`src/rtl/pic_pkg.sv`:
```
// Shared interrupt-controller definitions: OCW2 command encodings and
// one-hot/index helpers sized for the largest supported level count.
package pic_pkg;

  localparam int MAX_LEVELS  = 64;
  localparam int MAX_LEVEL_W = 6;

  typedef enum logic [2:0] {
    OCW2_CLEAR_ROTATE   = 3'b000,
    OCW2_NONSPEC_EOI    = 3'b001,
    OCW2_NOP            = 3'b010,
    OCW2_SPEC_EOI       = 3'b011,
    OCW2_SET_ROTATE     = 3'b100,
    OCW2_ROTATE_NONSPEC = 3'b101,
    OCW2_SET_PRIORITY   = 3'b110,
    OCW2_ROTATE_SPEC    = 3'b111
  } ocw2_cmd_e;

  // Index of the lowest set bit; 0 when the vector is empty.
  function automatic logic [MAX_LEVEL_W-1:0] lowest_index(input logic [MAX_LEVELS-1:0] vec);
    lowest_index = '0;
    for (int i = MAX_LEVELS - 1; i >= 0; i--) begin
      if (vec[i]) lowest_index = MAX_LEVEL_W'(i);
    end
  endfunction

  function automatic logic [MAX_LEVELS-1:0] index_to_onehot(input logic [MAX_LEVEL_W-1:0] idx);
    index_to_onehot = MAX_LEVELS'(1) << idx;
  endfunction

endpackage

```
`src/rtl/priority_rotate_resolver.sv`:
```
// Picks the highest-priority request under rotating priority: level
// lowest_level+1 wins first, ascending with wrap, lowest_level last.
module priority_rotate_resolver #(
  parameter int NUM_LEVELS = 8,
  parameter int LEVEL_W    = $clog2(NUM_LEVELS)
) (
  input  logic [NUM_LEVELS-1:0] request,
  input  logic [LEVEL_W-1:0]    lowest_level,
  output logic [NUM_LEVELS-1:0] grant
);

  logic [NUM_LEVELS-1:0] rotated;
  logic [NUM_LEVELS-1:0] rot_grant;
  logic [LEVEL_W-1:0]    src_idx;

  // Index wrap comes for free from the LEVEL_W-bit truncation (power-of-two levels).
  always_comb begin
    rotated = '0;
    grant   = '0;
    src_idx = '0;
    for (int i = 0; i < NUM_LEVELS; i++) begin
      src_idx    = LEVEL_W'(i) + lowest_level + LEVEL_W'(1);
      rotated[i] = request[src_idx];
    end
    rot_grant = rotated & (~rotated + NUM_LEVELS'(1));
    for (int i = 0; i < NUM_LEVELS; i++) begin
      src_idx        = LEVEL_W'(i) + lowest_level + LEVEL_W'(1);
      grant[src_idx] = rot_grant[i];
    end
  end

endmodule

```
`src/rtl/eoi_rotation_controller.sv`:
```
// In-service register, EOI handling and priority rotation for an
// 8259-style interrupt controller.
module eoi_rotation_controller
  import pic_pkg::*;
#(
  parameter int NUM_LEVELS = 8,
  parameter int LEVEL_W    = $clog2(NUM_LEVELS)
) (
  input  logic                  clock,
  input  logic                  reset_n,
  input  logic                  write_initial_command_word_1,
  input  logic                  auto_eoi_config,
  input  logic                  acknowledge_start,
  input  logic                  end_of_acknowledge_sequence,
  input  logic [NUM_LEVELS-1:0] acknowledge_interrupt,
  input  logic                  write_operation_control_word_2,
  input  logic [2:0]            ocw2_command,
  input  logic [LEVEL_W-1:0]    ocw2_level,
  output logic [NUM_LEVELS-1:0] in_service,
  output logic [NUM_LEVELS-1:0] highest_level_in_service,
  output logic [NUM_LEVELS-1:0] end_of_interrupt,
  output logic [LEVEL_W-1:0]    priority_rotate,
  output logic                  auto_rotate_mode,
  output logic                  eoi_error
);

  logic [NUM_LEVELS-1:0] isr_q, isr_d;
  logic [NUM_LEVELS-1:0] eoi_q, eoi_d;
  logic [LEVEL_W-1:0]    pr_q, pr_d;
  logic                  arm_q, arm_d;
  logic                  err_q, err_d;

  logic [NUM_LEVELS-1:0] hlis;
  logic [NUM_LEVELS-1:0] spec_mask;
  logic [NUM_LEVELS-1:0] clear_mask;
  logic [NUM_LEVELS-1:0] set_mask;
  logic                  aeoi_clear;
  logic                  ocw2_valid;

  priority_rotate_resolver #(
    .NUM_LEVELS (NUM_LEVELS),
    .LEVEL_W    (LEVEL_W)
  ) u_resolver (
    .request      (isr_q),
    .lowest_level (pr_q),
    .grant        (hlis)
  );

  always_comb begin
    aeoi_clear = end_of_acknowledge_sequence & auto_eoi_config & ~write_initial_command_word_1;
    ocw2_valid = write_operation_control_word_2 & ~write_initial_command_word_1 & ~aeoi_clear;
    spec_mask  = NUM_LEVELS'(index_to_onehot(MAX_LEVEL_W'(ocw2_level)));
    clear_mask = '0;
    set_mask   = '0;
    pr_d       = pr_q;
    arm_d      = arm_q;
    err_d      = 1'b0;

    if (write_initial_command_word_1) begin
      clear_mask = '1;
      pr_d       = LEVEL_W'(NUM_LEVELS - 1);
      arm_d      = 1'b0;
    end else begin
      if (acknowledge_start) set_mask = acknowledge_interrupt;
      if (aeoi_clear) begin
        clear_mask = acknowledge_interrupt & isr_q;
        if (arm_q && |acknowledge_interrupt)
          pr_d = LEVEL_W'(lowest_index(MAX_LEVELS'(acknowledge_interrupt)));
      end else if (ocw2_valid) begin
        case (ocw2_cmd_e'(ocw2_command))
          OCW2_NONSPEC_EOI, OCW2_ROTATE_NONSPEC: clear_mask = hlis;
          OCW2_SPEC_EOI, OCW2_ROTATE_SPEC:       clear_mask = spec_mask & isr_q;
          OCW2_SET_PRIORITY:                     pr_d = ocw2_level;
          OCW2_SET_ROTATE:                       arm_d = 1'b1;
          OCW2_CLEAR_ROTATE:                     arm_d = 1'b0;
          default: ;
        endcase
        // Bit 0 marks every EOI-type command; bit 2 marks the rotating ones.
        if (ocw2_command[0]) begin
          if (clear_mask == '0)
            err_d = 1'b1;
          else if (ocw2_command[2])
            pr_d = LEVEL_W'(lowest_index(MAX_LEVELS'(clear_mask)));
        end
      end
    end

    isr_d = (isr_q & ~clear_mask) | set_mask;
    eoi_d = write_initial_command_word_1 ? '1 : (isr_q & clear_mask);
  end

  always_ff @(posedge clock or negedge reset_n) begin
    if (!reset_n) begin
      isr_q <= '0;
      eoi_q <= '0;
      pr_q  <= LEVEL_W'(NUM_LEVELS - 1);
      arm_q <= 1'b0;
      err_q <= 1'b0;
    end else begin
      isr_q <= isr_d;
      eoi_q <= eoi_d;
      pr_q  <= pr_d;
      arm_q <= arm_d;
      err_q <= err_d;
    end
  end

  assign in_service               = isr_q;
  assign highest_level_in_service = hlis;
  assign end_of_interrupt         = eoi_q;
  assign priority_rotate          = pr_q;
  assign auto_rotate_mode         = arm_q;
  assign eoi_error                = err_q;

endmodule
```
`config.mk`:
```
export PLATFORM = asap7
export DESIGN_NAME = eoi_rotation_controller
export DESIGN_NICKNAME = d
export VERILOG_FILES = /design/src/rtl/pic_pkg.sv /design/src/rtl/priority_rotate_resolver.sv /design/src/rtl/eoi_rotation_controller.sv
export SDC_FILE = /design/constraint.sdc
export NUM_CORES = 1
export LEC_CHECK = 0
export ABC_CLOCK_PERIOD_IN_PS = 1580
export BUFFER_PORTS_ARGS = -buffer_cell BUFx3_ASAP7_75t_R
export CORE_MARGIN = 3
export CORE_UTILIZATION = 40
export CORNER = WC
export DETAILED_ROUTE_END_ITERATION = 10
export HOLD_SLACK_MARGIN = 15.0
export PLACE_DENSITY = 0.71
export SYNTH_ARGS = -nofsm -noshare
export SYNTH_HDL_FRONTEND = slang
export SYNTH_SLANG_ARGS = --single-unit
export TNS_END_PERCENT = 10
```
`constraint.sdc`:
```
# times in ps, capacitances in fF
create_clock -name clock -period 1580 [get_ports clock]
set_clock_uncertainty 20 [all_clocks]
set_input_delay 316 -clock clock [delete_from_list [all_inputs] [get_ports clock]]
set_output_delay 316 -clock clock [all_outputs]
set_load 10 [all_outputs]
```
==> results of run 1 <==
==> sequential cells by signal (all words and copies together), names as in the netlist <==
name / count
eoi_error: 1
in_service: 8
auto_rotate_mode: 1
priority_rotate: 3
end_of_interrupt: 8
==> layout make-up <==
type                            instances  share of cell area [%]
Tie cell                               21                   1.900
Sequential cell                        21                   16.47
Multi-Input combinational cell        278                   63.11
Inverter                               41                   3.861
Clock buffer                            4                  0.8748
Tap cell                               74                   4.465
Timing Repair Buffer                   52                   9.321
==> cells in the final DEF (no fill, tap or decap), types with 13 or more instances in the layout <==
cell | netlist | routed
OR4x1 | 17 | 17
INVx1 | 36 | 36
DFFASRHQNx1 | 21 | 21
AND2x2 | 29 | 29
OA211x2 | 21 | 21
OR3x1 | 23 | 23
NOR2x1 | 15 | 15
BUFx3 | 4 | 49
AO21x1 | 23 | 23
TIEHIx1 | 1 | 21
NAND2x1 | 28 | 28
AO221x1 | 13 | 13
==> routing by layer <==
layer	vias up	track usage [%]	wire length, µm
M6	0	0	0
M1	1448	-	-
M4	50	2.300	211
M5	0	1.860	76
M7	-	0	0
M2	2119	12.38	420
M3	382	9.573	548
==> per-stage QoR <==
step | instance area [µm²] | cells
after floorplan | 44.31 | 393
after global placement | 47.91 | 487
after detailed placement | 47.91 | 487
after CTS | 48.33 | 491
after global routing | 48.33 | 491
final | 48.33 | 491
==> worst paths after layout <==
check                      slack [ps]  cells past startpoint                           to
setup / recovery                  329                     11  highest_level_in_service[2]
hold / removal                     79                      1                in_service[4]
setup reg to reg                  572                     12           priority_rotate[0]
hold reg to reg                    79                      1                in_service[4]
max in group asynchronous        1255                      1           priority_rotate[0]
min in group asynchronous         221                      1          end_of_interrupt[7]
==> cell families (layout without fill, tap and decap cells) <==
kind of cell,Yosys count,after routing,share of synthesized area (%)
AND/OR/NAND/NOR,156,156,35.01
AO/OA/AOI/OAI,118,118,33.74
buffers and inverters,73,97,11.35
flip-flops,21,21,18.33
XOR/XNOR,4,4,1.477
other,1,21,0.1007
==> power by group through the flow <==
stage | clock (mW) | combinational (mW) | sequential, mW
after floorplan | 0 | 0.117 | 0.0132
after global placement | 0 | 0.131 | 0.0140
after detailed placement | 0 | 0.131 | 0.0141
after CTS | 0.00758 | 0.132 | 0.0137
after global routing | 0.00791 | 0.138 | 0.0139
final | 0.00745 | 0.133 | 0.0138
==> flow_summary.toml, run 1 <==
[outcome]
status = "completed"

[grt]
grt_pass1_vias = 3439
grt_overflow_total = 0
grt_pass1_wl_mm = 1.884
grt.total_usage_pct = 5.342
grt_max_degree = 33

[flow_run]
maxCapViolations = 0

[pwr]
power.density_nw_per_um2 = 3194
seqPwrFrac_pct = 8.9
p_int_mw = 0.06343
switchingPower_mw = 0.09043
p_leak_nw = 514.4
comb_power_share_pct = 86.3
ir_drop_uv = 858.4
p_sw_share_pct = 58.58
clkPwrFrac_pct = 4.8
finalPower_mw = 0.1544

[critical_path]
crit_type = "register to output port"
critPathBufInv = 4
r2r-start = "priority_rotate[0]"
slowest_stage = "INVx1"
setup.worst_path.start = "priority_rotate[0]"
crit_fanout = 29
cp.required_ps = 1244
cp.arrival_ps = 915
cpPeakStageDelay_ps = 130
crit_family = "simple AND/OR/NAND/NOR gates"
critPathLaunchType = "register"
worstPathCellList = "BUFx2 > INVx1 > OA211x2 > OR3x1 > NAND2x1 > AND5x1 > NAND2x1 > AND5x1 > OA211x2 > INVx1 > BUFx3"
crit_path_end_kind = "output port"

[logic_synthesis]
ys_ff_latch = 21
synthMostInstantiatedCell = "INVx1"
synth_top_area_cell = "DFFASRHQNx1"
ys_types = 42
synth_area_um2 = 43.43
ys_seq_area_share_pct = 18.33
synthTopCellsByArea = "DFFASRHQNx1 (18%), AND2x2 (5.8%), NAND2x1 (5.6%), OA211x2 (5.6%), AO21x1 (4.6%)"
ys.flop_type = "DFFASRHQNx1"
postSynth.asyncResetShare_pct = 100.0
synth.avg_cell_area_um2 = 0.1164
synth_warnings = 1
netlist.area_leader.share_pct = 18.33
syn_inst = 373
ys_top_cells_by_count = "INVx1 (36), AND2x2 (29), NAND2x1 (28)"

[final_layout]
diodes = 0
fin_util_pct = 46.66
drive_above_1_share_pct = 34.53
fillCellCount = 567
seqCellArea_um2 = 7.961
multi_input_area_um2 = 30.50
area_growth_pct = 11.28
fin_nets = 439

[sta]
clock.fmax_ghz = 0.7992
post-route-min-period_ps = 1251
rsz0062_at_grt = "false"
hold_violations = 0
finalSetupTns_ps = 0
fin_ws_ps = 328.7
period_share_pct = 79.19
relSlewSlack_pct = 33.49
drv_slew = 0
worst_pin_slew_ps = 212.8
setup_viol = 0
whs_ps = 79.17

[floorplanning]
die_w_um = 16.42
floorplan.rows = 37
die_area_um2 = 269.6
initial_utilization_pct = 41.93
dieHeight_um = 16.42
ios = 50
core_area_um2 = 103.6

[clock_tree]
cts-root-buf = "BUFx2"
cts_hold_buf = 0
cts_tree = "built"
clkTransAtPathRegs_ps = 55
ctsLongestPathBuffers = 2
cts.sinks = 21
cts_setup_buffers = 0
cts_max_level = 1
cts_buffers = 3
clk_latency_ps = 71
post_cts_resized = 0

[routing]
drt_iter0_drc = 167
drt-total-wl_mm = 1.257
drt-pass1-iter-count = 6
vias = 3999
drt-vias-per-instance = 8.145
wl_per_cell_um = 2.560
drc_errors = 0
postRouteAntennaNets = 0

[placed_design]
place_ws_ps = 433.5
post-dp-hpwl_um = 999.5
gp_congestion = 0.5940
port_buffers = 49

[min_path]
min_path_type = "register to register"
min-delay-start = "in_service[4]"
No activity file was read; power rests on OpenSTA's default activity.
==> inputs of run 2 (changes only) <==
Settings changed: ABC_CLOCK_PERIOD_IN_PS 1580 to 1060, PLACE_DENSITY 0.71 to 0.73.
Clock period 1580 ps to 1060 ps, I/O delays scaled along.
==> flow_summary.toml, run 2 (synthesis gave the netlist of run 1 again) <==
[critical_path]
cp.depth = 11
worstPathCellList = "BUFx3 > AND2x4 > XNOR2x2 > OR3x1 > NAND2x1 > AND5x1 > NAND2x1 > AND5x1 > OA211x2 > INVx1 > BUFx3"
crit_family = "simple AND/OR/NAND/NOR gates"
crit_fanout = 26
cp.required_ps = 828
critPathLaunchType = "register"
critPathBufInv = 3
cpPeakStageDelay_ps = 114
slowest_stage = "DFFASRHQNx1"
reg2reg_depth = 11
cp.arrival_ps = 785
crit_type = "register to output port"
crit_path_end_kind = "output port"

[sta]
fin_ws_ps = 43.07
rsz0062_at_grt = "false"
whs_ps = 83.55
clock.fmax_ghz = 0.9833
finalSetupTns_ps = 0
worst_pin_slew_ps = 194.2
period_share_pct = 95.94
post-route-min-period_ps = 1017
drv_slew = 0
relSlewSlack_pct = 39.32
hold_violations = 0
setup_viol = 0

[floorplanning]
ios = 50
core_area_um2 = 103.6
floorplan.rows = 37
dieHeight_um = 16.42
initial_utilization_pct = 41.93
die_area_um2 = 269.6
die_w_um = 16.42

[outcome]
status = "completed"

[placed_design]
post-dp-hpwl_mm = 1.006
placedInstanceArea_um2 = 48.11
gp_congestion = 0.5945
place_ws_ps = 142.6
port_buffers = 49

[routing]
drt_iter0_drc = 169
drt-vias-per-instance = 8.191
postRouteAntennaNets = 0
route.m3.wl_um = 589
drt-total-wl_mm = 1.259
drc_errors = 0
wl_per_cell_um = 2.554
m2Wirelength_um = 402
drt-pass1-iter-count = 4
vias = 4038
wl_m4_um = 216

[grt]
gr-usage-m3_pct = 10.33
grt_overflow_total = 0
grt.busiest_layer = "M2"
grt_pass1_vias = 3431
grt_util_m2_pct = 11.82
grt.total_usage_pct = 5.347
use_m4_pct = 2.520
grt_pass1_wl_mm = 1.870
grt_max_degree = 40

[clock_tree]
cts_hold_buf = 0
cts.sinks = 21
clkTransAtPathRegs_ps = 57
cts_max_level = 1
clk_latency_ps = 72
post_cts_resized = 0
cts_tree = "built"
cts-root-buf = "BUFx2"
cts_buffers = 3
ctsLongestPathBuffers = 2
cts_setup_buffers = 0

[final_layout]
diodes = 0
fin_util_pct = 46.86
layout_common_cells = "BUFx3 (50), INVx1 (36), AND2x2 (29)"
multi_input_area_um2 = 30.50
final_common_cell = "BUFx3"
seqCellArea_um2 = 7.961
area_growth_pct = 11.75
drive_above_1_share_pct = 34.84
finalInstanceArea_um2 = 48.54
fillCellCount = 573
fin_nets = 441

[pwr]
p_leak_nw = 519.0
p_sw_share_pct = 58.54
ir_drop_uv = 1376
clkPwrFrac_pct = 4.8
switchingPower_mw = 0.1348
power.density_nw_per_um2 = 4745
comb_power_share_pct = 86.0
p_int_mw = 0.09497
seqPwrFrac_pct = 9.2

[min_path]
min_path_type = "register to register"
min_path_cells = 1

[flow_run]
maxCapViolations = 0
==> run 2: changes by cell type in the layout (fill, tap and decap cells not counted), sizes merged <==
cell,change
BUF,+2
==> run 2: per-layer routing <==
metal	vias to the layer above	part of all wire, %
M2	2140	32
M1	1452	-
M6	0	0
M5	0	4.1
M7	-	0
M3	402	47
M4	44	17
==> run 2: final cells by class <==
class,count,area share [%]
Clock buffer,4,0.8711
Inverter,41,3.845
Multi-Input combinational cell,278,62.84
Sequential cell,21,16.40
Tap cell,74,4.446
Tie cell,21,1.892
Timing Repair Buffer,54,9.703
==> run 2: power groups by stage <==
stage	sequential (mW)	combinational, mW	clock (mW)
2_1_floorplan	0.0196	0.175	0
3_3_place_gp	0.0215	0.195	0
3_5_place_dp	0.0216	0.195	0
4_1_cts	0.0211	0.196	0.0113
5_1_grt	0.0214	0.204	0.0118
6_report	0.0212	0.198	0.0112
==> run 2: worst paths after layout <==
kind	slack (ps)	endpoint	start
min in group asynchronous	116	in_service[7]	reset_n
min	84	in_service[4]	in_service[4]
max	43	highest_level_in_service[2]	priority_rotate[0]
max reg2reg	177	priority_rotate[0]	priority_rotate[2]
max in group asynchronous	838	priority_rotate[1]	reset_n
min reg2reg	84	in_service[4]	in_service[4]
==> run 2: per-stage QoR <==
stage | instances | power, mW
after global placement | 489 | 0.2160
after floorplan | 393 | 0.1944
after CTS | 493 | 0.2284
after global routing | 493 | 0.2377
after detailed placement | 489 | 0.2168
final | 493 | 0.2303
==> inputs of run 3 (changes only) <==
Settings changed: ABC_CLOCK_PERIOD_IN_PS 1060 to unset, PLACE_DENSITY 0.73 to 0.71.
Clock period 1060 ps to 1170 ps, I/O delays scaled along.
==> flow_summary.toml, run 3 (synthesis gave the netlist of run 1 again) <==
[sta]
period_share_pct = 92.14
setup_viol = 0
clock.fmax_ghz = 0.9276
worst_pin_slew_ps = 224.1
post-route-min-period_ps = 1078
finalSetupTns_ps = 0
drv_slew = 0
rsz0062_at_grt = "false"
hold_violations = 0
relSlewSlack_pct = 29.97

[final_layout]
fin_util_pct = 47.11
fin_nets = 445
diodes = 0
fillCellCount = 581
drive_above_1_share_pct = 35.46
area_growth_pct = 12.35
final_common_cell = "BUFx3"
layout_common_cells = "BUFx3 (51), INVx1 (36), AND2x2 (29)"

[critical_path]
crit_fanout = 15
crit_path_end_kind = "output port"
r2r-end = "priority_rotate[0]"
setup.worst_path.start = "priority_rotate[1]"
critPathLaunchType = "register"
crit_type = "register to output port"
r2r-start = "priority_rotate[1]"
cp.arrival_ps = 824
reg2reg_depth = 12
cp.required_ps = 916
worst-r2r-setup-slack_ps = 252

[routing]
drt_iter0_drc = 156
drc_errors = 0
vias = 4057
postRouteAntennaNets = 0
drt-total-wl_mm = 1.249
drt-vias-per-instance = 8.163
wl_per_cell_um = 2.513
drt-pass1-iter-count = 6

[floorplanning]
core_area_um2 = 103.6
initial_utilization_pct = 41.93
ios = 50
floorplan.rows = 37
dieHeight_um = 16.42
die_area_um2 = 269.6
die_w_um = 16.42

[min_path]
min_to = "in_service[4]"
min_path_cells = 1
min_path_type = "register to register"
min-delay-start = "in_service[4]"

[pwr]
p_leak_nw = 522.9
power.density_nw_per_um2 = 4295
ir_drop_uv = 1386

[clock_tree]
post_cts_resized = 0
clkTransAtPathRegs_ps = 54
cts-root-buf = "BUFx2"
cts_max_level = 1
cts_tree = "built"
cts_hold_buf = 0
clk_latency_ps = 71
cts.sinks = 21
cts_buffers = 3
cts_setup_buffers = 0
ctsLongestPathBuffers = 2

[placed_design]
port_buffers = 49
gp_congestion = 0.5818
post-dp-hpwl_mm = 1.001

[grt]
grt_pass1_wl_mm = 1.906
grt_pass1_vias = 3494
grt.total_usage_pct = 5.357
grt_max_degree = 29
grt_overflow_total = 0

[outcome]
status = "completed"

[flow_run]
maxCapViolations = 0
==> run 3: changes by cell type in the layout (fill, tap and decap cells not counted) <==
cell,before,now
BUFx2,6,10
BUFx3,50,51
BUFx5,1,0
==> run 3: final cells by class <==
type	count	area, µm²	share of cell area, %
Clock buffer	4	0.4228	0.8664
Sequential cell	21	7.961	16.31
Inverter	41	1.866	3.824
Timing Repair Buffer	58	4.972	10.19
Tie cell	21	0.9185	1.882
Tap cell	74	2.158	4.422
Multi-Input combinational cell	278	30.50	62.50
==> run 3: power by group <==
| part | total (mW) | switching, mW | leakage (nW) | internal [mW] |
|---|---|---|---|---|
| registers | 0.0210 | 0.00514 | 49.4 | 0.0158 |
| clock network | 0.0101 | 0.00517 | 7.07 | 0.00487 |
| logic | 0.179 | 0.111 | 466 | 0.0666 |
==> run 3: critical path, stage by stage (launching register included) <==
cell,delay [ps]
DFFASRHQNx1,187
BUFx2,74
NAND2x1,18
OA211x2,65
OR3x2,66
NAND2x1,55
AND5x1,100
NAND2x1,23
AND5x1,42
OA211x2,58
INVx1,16
BUFx3,46
==> run 3: per-layer routing <==
layer | vias up | routed length (µm) | GRT usage (%)
M2 | 2145 | 425 | 12.54
M1 | 1460 | - | -
M7 | - | 0 | 0
M5 | 0 | 57 | 1.235
M3 | 404 | 558 | 10.01
M4 | 48 | 206 | 2.256
M6 | 0 | 0 | 0
==> run 3: how the worst max path moves through the flow <==
stage                                  end  cells after the start
3_5_place_dp   highest_level_in_service[2]                     10
2_1_floorplan  highest_level_in_service[2]                      9
4_1_cts        highest_level_in_service[2]                     10
3_3_place_gp   highest_level_in_service[2]                     11
6_report       highest_level_in_service[2]                     11
5_1_grt        highest_level_in_service[2]                     11
==> run 3: stage by stage <==
| stage | std cells | hold WS, ps | cell area [µm²] | power [mW] | setup WS, ps |
|---|---|---|---|---|---|
| finish | 497 | 80.96 | 48.80 | 0.2096 | 91.98 |
| global route | 497 | 86.04 | 48.80 | 0.2172 | 64.64 |
| CTS | 497 | 81.46 | 48.80 | 0.2082 | 94.84 |
| detailed placement | 493 | 82.65 | 48.38 | 0.1976 | 186.0 |
| global placement | 493 | 83.35 | 48.38 | 0.1976 | 190.3 |
| floorplan | 393 | 67.90 | 44.31 | 0.1761 | 261.0 |
